### src/rtl/mdim_pkg.sv
// Shared packed-pair layout used by the pair packer and the unpacker.
package mdim_pkg;

    parameter int FIELD_W_DEFAULT = 4;

    // b is declared first so that a occupies the least significant bits.
    typedef struct packed {
        logic [FIELD_W_DEFAULT-1:0] b;
        logic [FIELD_W_DEFAULT-1:0] a;
    } pair_t;

endpackage

### src/rtl/mdim_pair_fifo.sv
// Small synchronous FIFO for packed pair words; the head entry is read
// straight out of storage with no output register.
module mdim_pair_fifo
    import mdim_pkg::*;
#(
    parameter int FIELD_W = FIELD_W_DEFAULT,
    parameter int DEPTH   = 2
) (
    input  logic                   clk,
    input  logic                   rst,
    input  logic                   in_valid,
    output logic                   in_ready,
    input  logic [2*FIELD_W-1:0]   in_data,
    output logic                   out_valid,
    input  logic                   out_ready,
    output logic [2*FIELD_W-1:0]   out_data,
    output logic [$clog2(DEPTH):0] level
);

    localparam int AW = $clog2(DEPTH);
    localparam int LW = AW + 1;
    localparam logic [LW-1:0] FULL_LEVEL = LW'(DEPTH);

    logic [2*FIELD_W-1:0] mem [DEPTH];
    logic [AW-1:0]        wr_ptr;
    logic [AW-1:0]        rd_ptr;
    logic                 push;
    logic                 pop;

    // Handshake flags depend only on the registered occupancy.
    assign in_ready  = (level != FULL_LEVEL);
    assign out_valid = (level != '0);
    assign push      = in_valid && in_ready;
    assign pop       = out_valid && out_ready;
    assign out_data  = mem[rd_ptr];

    always_ff @(posedge clk) begin
        if (rst) begin
            wr_ptr <= '0;
            rd_ptr <= '0;
            level  <= '0;
            for (int i = 0; i < DEPTH; i++) begin
                mem[i] <= '0;
            end
        end else begin
            if (push) begin
                mem[wr_ptr] <= in_data;
                wr_ptr      <= wr_ptr + AW'(1);
            end
            if (pop) begin
                rd_ptr <= rd_ptr + AW'(1);
            end
            case ({push, pop})
                2'b10:   level <= level + LW'(1);
                2'b01:   level <= level - LW'(1);
                default: level <= level;
            endcase
        end
    end

endmodule

### src/rtl/mdim_unpack.sv
// Receive side of the packed-pair link: buffers {b, a} words and presents the
// fields separately. Define MDIM_UNPACK_STATS_EN to add word_cnt / ovf_seen.
module mdim_unpack
    import mdim_pkg::*;
#(
    parameter int FIELD_W = FIELD_W_DEFAULT,
    parameter int DEPTH   = 2
) (
    input  logic                   clk,
    input  logic                   rst,
    input  logic                   in_valid,
    output logic                   in_ready,
    input  logic [2*FIELD_W-1:0]   in_data,
    output logic                   out_valid,
    input  logic                   out_ready,
    output logic [FIELD_W-1:0]     out_a,
    output logic [FIELD_W-1:0]     out_b,
    output logic [$clog2(DEPTH):0] level
`ifdef MDIM_UNPACK_STATS_EN
    ,
    output logic [15:0]            word_cnt,
    output logic                   ovf_seen
`endif
);

    logic [2*FIELD_W-1:0] head_word;

    mdim_pair_fifo #(
        .FIELD_W (FIELD_W),
        .DEPTH   (DEPTH)
    ) u_fifo (
        .clk       (clk),
        .rst       (rst),
        .in_valid  (in_valid),
        .in_ready  (in_ready),
        .in_data   (in_data),
        .out_valid (out_valid),
        .out_ready (out_ready),
        .out_data  (head_word),
        .level     (level)
    );

    // The shared struct only fits the default field width; other widths slice directly.
    if (FIELD_W == FIELD_W_DEFAULT) begin : g_pair
        pair_t head;
        assign head  = head_word;
        assign out_a = head.a;
        assign out_b = head.b;
    end else begin : g_slice
        assign out_a = head_word[FIELD_W-1:0];
        assign out_b = head_word[2*FIELD_W-1:FIELD_W];
    end

`ifdef MDIM_UNPACK_STATS_EN
    always_ff @(posedge clk) begin
        if (rst) begin
            word_cnt <= '0;
            ovf_seen <= 1'b0;
        end else begin
            if (out_valid && out_ready) begin
                word_cnt <= word_cnt + 16'd1;
            end
            if (in_valid && !in_ready) begin
                ovf_seen <= 1'b1;
            end
        end
    end
`endif

endmodule

### config.mk
export PLATFORM = asap7
export DESIGN_NAME = mdim_unpack
export DESIGN_NICKNAME = d
export VERILOG_FILES = /design/src/rtl/mdim_pkg.sv /design/src/rtl/mdim_pair_fifo.sv /design/src/rtl/mdim_unpack.sv
export SDC_FILE = /design/constraint.sdc
export NUM_CORES = 1
export LEC_CHECK = 0
export BUFFER_PORTS_ARGS = -buffer_cell BUFx4_ASAP7_75t_R
export CAP_MARGIN = 30
export CORE_MARGIN = 2
export CORE_UTILIZATION = 53
export CORNER = TC
export DETAILED_ROUTE_END_ITERATION = 10
export GPL_ROUTABILITY_DRIVEN = 0
export PLACE_DENSITY = 0.79
export SETUP_SLACK_MARGIN = 15.0
export SLEW_MARGIN = 25
export SYNTH_ARGS = -nofsm -noshare
export SYNTH_HDL_FRONTEND = slang
export SYNTH_SLANG_ARGS = --single-unit
### constraint.sdc
# times in ps, capacitances in fF
create_clock -name clk -period 270 [get_ports clk]
set_input_delay 13.5 -clock clk [delete_from_list [all_inputs] [get_ports clk]]
set_output_delay 13.5 -clock clk [all_outputs]
set_load 1 [all_outputs]
# == Word level (Yosys, flattened, before mapping) ==
# Memory sizes are Yosys's and may differ from the RTL's. A register that Yosys moved wholly into a read port is not among the register bits.
# Cells that the tools add are included.
# totals
regBits,4
memories,1
output_inout_bits,12
ram_bits,16
wordCells,27
input_bits,12
# mem_list
name,words,word_bits,rd,rd_ports_with_merged_regs,write_ports,line_no,source
u_fifo.mem,2,8,1,1,2,mdim_pair_fifo.sv:24,logic [2*FIELD_W-1:0] mem [DEPTH];
# op_classes
n_mux,11
add_sub_neg,4
reduce_logical,5
eq_ne,3
# ops
operator,n
1-bit two-way mux,9
8-bit two-way mux,1
8-bit OR reduction,1
2-bit one-hot mux with 2 select lines,1
2-bit nonzero test,2
1-bit adder (second input constant),2
2-bit by 1-bit adder with 2-bit output (second input constant),1
2-bit by 1-bit equality test with 1-bit output (second input constant),1
2-bit equality test (second input constant),1
1-bit logical AND,2
2-bit != test (second input constant),1
2-bit by 1-bit subtractor with 2-bit output (second input constant),1

# == Depth between registers and ports, before layout ==
# Gate-level depths: netlist (run 1).
# logic_depth
ltp_word,7
depth_mapped,5
depth_no_buf,4

# == Worst setup path after synthesis (run 1) ==
# Ideal clock, no wire load.
# synth_path
path_kind,reg2reg
startpoint,reg u_fifo.level[1]
endpoint,mem u_fifo.mem[0][0] in the netlist's numbering
t_arrival_ps,186.3
setup_time_ps,20.5
path_stages_with_launch,6
synth_period_minus_slack_ps,206.9
required_time_ps,249.5
path_slack_ps,63.1
path_cell_list,DFFHQNx1 INVx5 NAND2x2 AND3x4 BUFx6f AO32x1
# synth_rtl
item,line_no,source
from (decl),mdim_pair_fifo.sv:17,output logic [$clog2(DEPTH):0] level
from (signal assigned),mdim_pair_fifo.sv:54,2'b10: level <= level + LW'(1);
from (signal assigned),mdim_pair_fifo.sv:55,2'b01: level <= level - LW'(1);
from (signal assigned),mdim_pair_fifo.sv:56,default: level <= level;
to (decl),mdim_pair_fifo.sv:24,

==> results.py, run 1 <==
metrics = {
    "timing": {
        "fin_crit_sh_pct": 86.1,
        "clock.fmax_mhz": 4300,
        "fin_ws_ps": 37.5,
        "slew_headroom_pct": 74.6,
        "skew_ps": 2.76,
        "drv_slew": 0,
        "tightestPinTransition_ps": 81.3,
        "setup_viol": 0,
        "min_period_ps": 233,
        "fin_setup_tns_ps": 0,
        "rsz0062_at_grt": "false",
        "timing.final.hold_violations": 0,
    },
    "floorplan": {
        "die_area_sq_um": 81.9,
        "ioPinCount": 24,
        "rows": 18,
        "dieHeight_microns": 9.05,
        "core_sq_um": 24.1,
        "die_w_microns": 9.05,
        "start_util_pct": 56.0,
    },
    "worst_setup_path": {
        "required_ps": 257,
        "crit_type": "flip-flop to output port",
        "crit_arrival_ps": 219,
        "critPathLaunchType": "flip-flop",
        "rr_worst_depth": 4,
        "crit_path_end_kind": "output port",
        "r2r_setup_slack_ps": 55,
        "timing.rr.end": "u_fifo.mem[0][6]$_SDFFCE_PN0P_",
        "path_max_fanout": 16,
        "r2r_start": "u_fifo.level[0]$_SDFFE_PP0P_",
    },
    "yosys": {
        "synthSimpleGateAreaFrac_pct": 13.6,
        "synthCells": 104,
        "syn_area_per_cell_sq_um": 0.130,
        "ys_warn_count": 1,
        "synth.distinct_cells": 17,
        "synth_comb_area_leader": "compound AO/OA/AOI/OAI gates",
        "syn_nets": 116,
        "syn_area_sq_um": 13.5,
        "ys_ff_latch": 21,
        "synthXorXnorAreaFrac_pct": 0,
        "synth_compound_area_share_pct": 29.7,
        "yosys.area_share.adder_pct": 0,
        "synth-seq-area-share_pct": 45.3,
    },
    "routing": {
        "wl_per_cell_microns": 1.50,
        "drcViolationCount": 0,
        "via_per_inst": 5.90,
        "drt_pass1_iterations": 2,
        "wirelength_microns": 259,
        "drtAntennaViolNets": 0,
        "num_vias": 1021,
        "drt_iter0_markers": 42,
    },
    "global_route": {
        "grt_util_m4_pct": 1.94,
        "grt_max_degree": 17,
        "grt_pass1_vias": 943,
        "grtUsagem3_pct": 7.67,
        "grt_usage_pct": 4.03,
        "grt_overflow": 0,
        "use_m2_pct": 8.74,
        "grt_pass1_wl_microns": 429,
        "grt_busiest_layer": "M2",
    },
    "layout": {
        "mostFrequentLayoutCells": "BUFx4, INVx1, DFFHQNx1",
        "area_growth_pct": 30.3,
        "final_common_cell": "BUFx4",
        "antenna-diode-count": 0,
        "drive_gt1_share_pct": 45.3,
        "nets": 150,
    },
    "worst_hold_path": {
        "worstHoldStart": "out_ready",
        "min_path_cells": 3,
        "hold_path_end": "u_fifo.level[1]$_SDFFE_PP0P_",
        "min_path_type": "input port to flip-flop",
    },
    "cts": {
        "htree_num_levels": 1,
        "numCtsBuffers": 3,
        "root_buffer": "BUFx2",
        "cts_sinks": 21,
        "clk_latency_ps": 46,
        "clkSlewWorstSetupHoldPaths_ps": 35,
        "cts_tree": "built",
        "cts.path.max_buffers": 2,
    },
    "run": {
        "drv_cap": 0,
    },
    "outcome": {
        "status": "finished, final reports clean",
    },
    "place": {
        "place.detailed.hpwl_microns": 197,
        "pre_cts_ws_ps": 55.1,
        "io_buffers": 23,
    },
    "pwr": {
        "vdd_drop_max_uv": 5220,
        "p_per_area_mw_per_mm2": 11000,
        "cellLeakagePower_nw": 15.4,
    },
}
layout make-up:
cell class	instances	area (sq um)
fill	136	6.53
timing repair buffer	35	3.25
clock buffer	4	0.292
multi-input combinational	55	5.85
sequential	21	6.14
inverter	22	1.04
tap	36	1.05
critical path: stages, from the launching register on:
cell and delay [ps]:
DFFHQNx2 100, NAND2x1 23, OA21x2 24, BUFx4 23
layer usage:
metal	vias to the layer above	routed length (microns)	part of all wire [%]
M1	424	-	-
M2	527	96	37
M3	54	122	47
M4	16	27	10
M5	0	12	4.6
M6	0	0	0
M7	-	0	0
stage by stage:
stage / util (%) / cells / total power [mW] / hold WS (ps) / cell area [sq um]
after floorplan: - / 104 / 0.136 / 10.7 / 13.5
after global placement: 68.7 / 159 / 0.152 / 38.3 / 16.6
after detailed placement: 68.7 / 159 / 0.153 / 38.0 / 16.6
after CTS: 72.9 / 173 / 0.194 / 2.61 / 17.6
after global routing: 72.9 / 173 / 0.200 / 1.16 / 17.6
final: 72.9 / 173 / 0.194 / 3.77 / 17.6
how the worst max path moves through the flow:
stage	start	to	cells after the start
6_report	flip-flop	out_a[2]	3
5_1_grt	flip-flop	out_a[1]	3
4_1_cts	flip-flop	out_a[2]	3
3_5_place_dp	u_fifo.level[0]$_SDFFE_PP0P_	u_fifo.mem[0][6]$_SDFFCE_PN0P_	4
3_3_place_gp	u_fifo.level[0]$_SDFFE_PP0P_	u_fifo.mem[0][7]$_SDFFCE_PN0P_	4
2_1_floorplan	u_fifo.level[1]$_SDFFE_PP0P_	u_fifo.mem[0][0]$_SDFFCE_PN0P_	5
Yosys cell counts:
cell type | instances | area, sq um
DFFHQNx1 | 21 | 6.12
INVx1 | 20 | 0.875
AO32x1 | 16 | 1.87
OA21x2 | 13 | 1.33
NAND2x1 | 11 | 0.962
BUFx2 | 5 | 0.365
OA211x2 | 4 | 0.467
AOI21x1 | 3 | 0.350
NOR2x1 | 3 | 0.262
AND3x1 | 1 | 0.0875
AND3x4 | 1 | 0.204
BUFx6f | 1 | 0.146
INVx2 | 1 | 0.0583
INVx5 | 1 | 0.102
NAND2x2 | 1 | 0.146
OR2x2 | 1 | 0.0875
OR3x1 | 1 | 0.0875
repair_timing:
item | CTS | global route
setup buffers | 0 | 0
endpoints found under the hold margin | 17 | 0
hold buffers | 10 | 0
resized for setup | 0 | 1
endpoints found under the setup margin | 0 | 8
registers in the layout, summed over array words and instances, names as in the netlist, named ones only:
signal,flops
u_fifo.mem,16
u_fifo.level,2
u_fifo.rd_ptr,1
u_fifo.wr_ptr,1
logic make-up after synthesis:
| family | count (synthesis) |
|---|---|
| DFF | 21 |
| AOI/OAI and AO/OA | 36 |
| buffers and inverters | 28 |
| and+or+nand+nor | 19 |
power breakdown:
group          leakage (nW)  internal [mW]  switching, mW
Clock                 0.273         0.0152         0.0277
Sequential             4.74         0.0990        0.00609
Combinational          10.4         0.0280         0.0176
Total                  15.4          0.142         0.0513
No activity file was read; power rests on OpenSTA's default activity.
==> run 2: changes to the inputs <==
--- a/config.mk
+++ b/config.mk
@@ -8,11 +8,13 @@
 export BUFFER_PORTS_ARGS = -buffer_cell BUFx4_ASAP7_75t_R
 export CAP_MARGIN = 30
 export CORE_MARGIN = 2
-export CORE_UTILIZATION = 53
+export CORE_UTILIZATION = 55
 export CORNER = TC
+export CTS_BUF_LIST = BUFx4_ASAP7_75t_R BUFx8_ASAP7_75t_R
+export CTS_CLUSTER_SIZE = 14
 export DETAILED_ROUTE_END_ITERATION = 10
 export GPL_ROUTABILITY_DRIVEN = 0
-export PLACE_DENSITY = 0.79
+export PLACE_DENSITY = 0.82
 export SETUP_SLACK_MARGIN = 15.0
 export SLEW_MARGIN = 25
 export SYNTH_ARGS = -nofsm -noshare
==> constraint.sdc (replaced) <==
# times in ps, capacitances in fF
create_clock -name clk -period 270 [get_ports clk]
set_input_delay 13.5 -clock clk [delete_from_list [all_inputs] [get_ports clk]]
set_output_delay 13.5 -clock clk [all_outputs]
set_load 5 [all_outputs]
==> run 2 against run 1 <==
  * Cell area about the same
  * Via count up 4.7%
  * Critical endpoint is now out_a[0]
  * Die area down 2.0%
  * Register-to-register slack better by 6 ps
  * Count of clock-buffer cells in the layout down 1
  * Maximum frequency down 3.4%
  * Setup slack worse by 8.1 ps
  * Total power up 8.3%
  * Sequential cell count unchanged
  * Worst hold slack worse by 1.2 ps
  * Combinational power up 22%
  * Clock skew down 1.2 ps
==> results.py, run 2 (same netlist as run 1, synthesis figures left out) <==
metrics = {
    "outcome": {
        "status": "finished, final reports clean",
    },
    "floorplan": {
        "die_w_microns": 8.96,
        "start_util_pct": 60.6,
        "die_area_sq_um": 80.2,
        "rows": 17,
        "core_sq_um": 22.3,
        "ioPinCount": 24,
        "dieHeight_microns": 8.96,
    },
    "timing": {
        "min_period_ps": 241,
        "slew_headroom_pct": 74.7,
        "fin_setup_tns_ps": 0,
        "fin_crit_sh_pct": 89.1,
        "timing.final.hold_violations": 0,
        "skew_ps": 1.60,
        "tightestPinTransition_ps": 81.0,
        "clock.fmax_mhz": 4160,
        "setup_viol": 0,
        "rsz0062_at_grt": "false",
        "drv_slew": 0,
    },
    "cts": {
        "cts_sinks": 21,
        "cts.path.max_buffers": 2,
        "htree_num_levels": 1,
        "postCtsSetupBuffers": 0,
        "root_buffer": "BUFx4",
        "numCtsBuffers": 3,
        "clk_latency_ps": 52,
        "cts_tree": "built",
        "clkSlewWorstSetupHoldPaths_ps": 22,
    },
    "worst_hold_path": {
        "min_path_type": "input port to flip-flop",
    },
    "worst_setup_path": {
        "crit_chain": "NAND2x1 > OA21x2 > BUFx4",
        "cp_slowest_cell": "DFFHQNx2",
        "required_ps": 257,
        "crit_path_max_incr_delay_ps": 96,
        "path_max_fanout": 16,
        "critPathBufInv": 1,
        "critPathLaunchType": "flip-flop",
        "crit_type": "flip-flop to output port",
        "crit_arrival_ps": 227,
        "critPathTopFamily": "flip-flops",
        "crit_path_end_kind": "output port",
    },
    "layout": {
        "fillers": 111,
        "area_growth_pct": 30.4,
        "largest_register": "u_fifo.mem",
        "largest_register_ffs": 16,
        "mostFrequentLayoutCells": "BUFx4, INVx1, DFFHQNx1",
        "nets": 150,
        "top_regs": "u_fifo.mem (16), u_fifo.level (2)",
        "antenna-diode-count": 0,
        "final_common_cell": "BUFx4",
        "final_cells": 171,
        "drive_gt1_share_pct": 45.3,
    },
    "pwr": {
        "clock_power_share_pct": 23.4,
        "intPower_mw": 0.149,
        "vdd_drop_max_uv": 5380,
        "p_per_area_mw_per_mm2": 11900,
        "p_seq_share_pct": 50.1,
        "p_sw_share_pct": 29.0,
        "p_sw_mw": 0.0609,
        "p_comb_share_pct": 26.5,
        "cellLeakagePower_nw": 15.6,
    },
    "routing": {
        "drt_iter0_markers": 27,
        "via_per_inst": 6.25,
        "wirelength_microns": 267,
        "drt_pass1_iterations": 2,
        "wl_per_cell_microns": 1.56,
        "drtAntennaViolNets": 0,
        "drcViolationCount": 0,
        "num_vias": 1069,
    },
    "global_route": {
        "grt_max_degree": 17,
        "grt_pass1_wl_microns": 434,
        "grt_overflow": 0,
        "grt_pass1_vias": 978,
        "grt_usage_pct": 4.24,
    },
    "run": {
        "drv_cap": 0,
    },
    "place": {
        "dp_cells": 157,
        "place.detailed.hpwl_microns": 209,
        "io_buffers": 23,
    },
}
[run 2: changes by cell type in the layout (fill, tap and decap cells not counted), sizes merged]
cell,previous run,this run
INV,22,23
BUF,39,38
[run 2: tightest hold or removal path: cells and delay by family]
kind | cells | cell delay, ps
AO/OA/AOI/OAI | 2 | 32
buffers and inverters | 1 | 24
[run 2: timing repair]
item	in CTS	in global routing
setup endpoints to repair	8	0
resized for setup	1	0
hold endpoints to repair	17	0
hold buffers	10	0
[run 2: path summary, 6_finish.rpt]
kind,from,end,slack (ps),cells past startpoint
max reg2reg,u_fifo.level[0]$_SDFFE_PP0P_,u_fifo.mem[0][6]$_SDFFCE_PN0P_,60,4
min reg2reg,u_fifo.mem[1][5]$_SDFFCE_PN0P_,u_fifo.mem[1][5]$_SDFFCE_PN0P_,64,2
min,out_ready,u_fifo.level[1]$_SDFFE_PP0P_,3,3
max,flip-flop,out_a[0],29,3
[run 2: per-stage QoR]
step	instance area, sq um	hold WS, ps	worst slack, ps	total power, mW	util [%]
detailed placement	16.5	38.2	57.3	0.163	74.1
global placement	16.5	38.1	60.2	0.162	74.1
finish	17.6	2.54	29.4	0.210	79.0
CTS	17.6	1.84	27.2	0.211	79.0
floorplan	13.5	10.7	43.9	0.145	-
global route	17.6	1.03	19.6	0.216	79.0
[run 2: layout make-up]
| cell class | count | area, sq um | area share [%] |
|---|---|---|---|
| multi-input cells | 55 | 5.85 | 33.2 |
| well taps | 34 | 0.991 | 5.62 |
| flip-flops and latches | 21 | 6.14 | 34.8 |
| clock buffers | 3 | 0.306 | 1.74 |
| inverters | 22 | 1.04 | 5.87 |
| clock inverters | 1 | 0.0583 | 0.331 |
| repair buffers | 35 | 3.25 | 18.4 |
[run 2: power groups by stage]
stage | registers [mW] | clock network, mW | logic (mW)
after floorplan | 0.107 | 0 | 0.0385
after global placement | 0.109 | 0 | 0.0531
after detailed placement | 0.109 | 0 | 0.0536
after CTS | 0.105 | 0.0501 | 0.0560
after global routing | 0.106 | 0.0529 | 0.0579
final | 0.105 | 0.0491 | 0.0555
[run 2: routing by layer]
metal	vias to the layer above	global-route usage, %	share of wire [%]	routed length, microns
M1	424	-	-	-
M2	555	8.77	34	92
M3	72	8.37	48	129
M4	18	1.76	12	32
M5	0	1.73	5.2	14
M6	0	0	0	0
M7	-	0	0	0
==> run 3: changes to the inputs <==
--- a/config.mk
+++ b/config.mk
@@ -10,7 +10,7 @@
 export CORE_MARGIN = 2
 export CORE_UTILIZATION = 55
 export CORNER = TC
-export CTS_BUF_LIST = BUFx4_ASAP7_75t_R BUFx8_ASAP7_75t_R
+export CTS_BUF_LIST = BUFx4_ASAP7_75t_R
 export CTS_CLUSTER_SIZE = 14
 export DETAILED_ROUTE_END_ITERATION = 10
 export GPL_ROUTABILITY_DRIVEN = 0
==> constraint.sdc (replaced) <==
# times in ps, capacitances in fF
create_clock -name clk -period 270 [get_ports clk]
set_input_delay 54 -clock clk [delete_from_list [all_inputs] [get_ports clk]]
set_output_delay 54 -clock clk [all_outputs]
set_load 5 [all_outputs]
==> run 3 against run 2 <==
  * Non-clock buffer count is 9 lower
  * Worst hold slack better by 17 ps
  * Utilization is 2.4 points lower
  * Register-to-register slack worse by 9 ps
  * Critical endpoint unchanged
  * Largest cell class unchanged
==> results.py, run 3 (same netlist as run 1, synthesis figures left out) <==
metrics = {
    "place": {
        "place.detailed.hpwl_microns": 198,
        "postPlaceCellArea_sq_um": 16.5,
        "io_buffers": 23,
        "dp_cells": 157,
        "pre_cts_ws_ps": 48.6,
    },
    "worst_hold_path": {
        "worstHoldStart": "rst",
        "min_path_type": "input port to flip-flop",
    },
    "run": {
        "drv_cap": 0,
    },
    "timing": {
        "timing.final.hold_violations": 0,
        "slew_headroom_pct": 76.6,
        "setup_viol": 0,
        "skew_ps": 2.21,
        "tightestPinTransition_ps": 74.8,
        "fin_crit_sh_pct": 95.6,
        "clock.fmax_mhz": 3870,
        "fin_setup_tns_ps": 0,
        "min_period_ps": 258,
        "rsz0062_at_grt": "true",
        "timing.hold.ws_ps": 19.7,
        "drv_slew": 0,
        "fin_ws_ps": 11.8,
    },
    "worst_setup_path": {
        "r2r_setup_slack_ps": 51,
        "rr_worst_depth": 4,
        "path_max_fanout": 16,
        "crit_type": "flip-flop to output port",
        "crit_arrival_ps": 204,
        "required_ps": 216,
        "r2r_start": "u_fifo.wr_ptr$_SDFFE_PP0P_",
        "timing.rr.end": "u_fifo.mem[1][4]$_SDFFCE_PN0P_",
        "crit_path_end_kind": "output port",
        "crit_end": "out_a[0]",
        "critPathLaunchType": "flip-flop",
    },
    "layout": {
        "final_cells": 162,
        "drive_gt1_share_pct": 41.4,
        "top_regs": "u_fifo.mem (16), u_fifo.level (2)",
        "mostFrequentLayoutCells": "BUFx4, INVx1, DFFHQNx1",
        "largest_register_ffs": 16,
        "antenna-diode-count": 0,
        "nets": 141,
        "area_growth_pct": 26.4,
        "utilization_pct": 76.6,
        "largest_register": "u_fifo.mem",
        "final_cell_area_sq_um": 17.1,
        "fillers": 124,
        "final_common_cell": "BUFx4",
    },
    "routing": {
        "wl_per_cell_microns": 1.53,
        "num_vias": 998,
        "drt-m2-wl_microns": 88,
        "wl_m4_microns": 31,
        "highest_layer": "M5",
        "drtAntennaViolNets": 0,
        "wl_m3_microns": 113,
        "drt_iter0_markers": 38,
        "via_per_inst": 6.16,
        "drt_pass1_iterations": 2,
        "drcViolationCount": 0,
        "wirelength_microns": 248,
    },
    "pwr": {
        "intPower_mw": 0.153,
        "p_sw_share_pct": 28.0,
        "p_sw_mw": 0.0596,
        "p_seq_share_pct": 48.9,
        "p_comb_share_pct": 25.7,
        "design_power_total_mw": 0.213,
        "cellLeakagePower_nw": 15.3,
        "clock_power_share_pct": 25.4,
        "vdd_drop_max_uv": 5050,
        "p_per_area_mw_per_mm2": 12400,
    },
    "cts": {
        "numCtsBuffers": 3,
        "cts_tree": "built",
        "clkSlewWorstSetupHoldPaths_ps": 22,
        "cts_sinks": 21,
        "ctsHoldBuffers": 0,
        "clk_latency_ps": 52,
        "cts.path.max_buffers": 2,
        "root_buffer": "BUFx4",
        "htree_num_levels": 1,
    },
    "global_route": {
        "grt_max_degree": 17,
        "grt_overflow": 0,
        "grt_usage_pct": 4.16,
        "grt_pass1_wl_microns": 421,
        "grt_pass1_vias": 931,
    },
    "floorplan": {
        "core_sq_um": 22.3,
        "ioPinCount": 24,
        "start_util_pct": 60.6,
        "die_area_sq_um": 80.2,
        "die_w_microns": 8.96,
        "dieHeight_microns": 8.96,
        "rows": 17,
    },
    "outcome": {
        "status": "finished, final reports clean",
    },
}
[run 3: cell types whose count changed in the layout (fill, tap and decap cells not counted), sizes merged]
cell  change
BUF       -8
INV       -1
[run 3: worst min-delay path by stage]
stage,end,slack (ps),cells past startpoint
2_1_floorplan,u_fifo.level[0]$_SDFFE_PP0P_,51,1
3_3_place_gp,u_fifo.mem[1][4]$_SDFFCE_PN0P_,63,2
3_5_place_dp,u_fifo.mem[1][7]$_SDFFCE_PN0P_,64,2
4_1_cts,u_fifo.level[0]$_SDFFE_PP0P_,20,2
5_1_grt,u_fifo.level[0]$_SDFFE_PP0P_,19,2
6_report,u_fifo.level[0]$_SDFFE_PP0P_,20,2
[run 3: cell type report]
cell class | count | area [sq um] | share of cell area [%]
Clock buffer | 4 | 0.408 | 2.39
Inverter | 22 | 1.04 | 6.06
Multi-Input combinational cell | 55 | 5.85 | 34.2
Sequential cell | 21 | 6.14 | 35.9
Tap cell | 34 | 0.991 | 5.80
Timing Repair Buffer | 26 | 2.67 | 15.6
[run 3: power by group through the flow]
stage                     combinational, mW  clock [mW]  sequential, mW
final                                0.0546      0.0540           0.104
after global routing                 0.0573      0.0575           0.104
after CTS                            0.0549      0.0543           0.104
after detailed placement             0.0544           0           0.108
after floorplan                      0.0385           0           0.107
after global placement               0.0539           0           0.108
[run 3: timing repair]
action / 4_1_cts / 5_1_grt
pin swaps: 0 / 0
setup endpoints to repair: 10 / 10
gates resized for setup: 4 / 0
setup buffers: 0 / 1
[run 3: per-layer routing]
metal | vias up | GRT usage, %
M1 | 406 | -
M2 | 520 | 8.19
M3 | 55 | 7.59
M4 | 17 | 2.79
M5 | 0 | 1.94
M6 | 0 | 0
M7 | - | 0
[run 3: worst max-delay path: stages, from the launching register on]
cell and delay [ps]:
DFFHQNx1 55, BUFx6f 29, NAND2x1 14, OA21x2 23
BUFx4 28
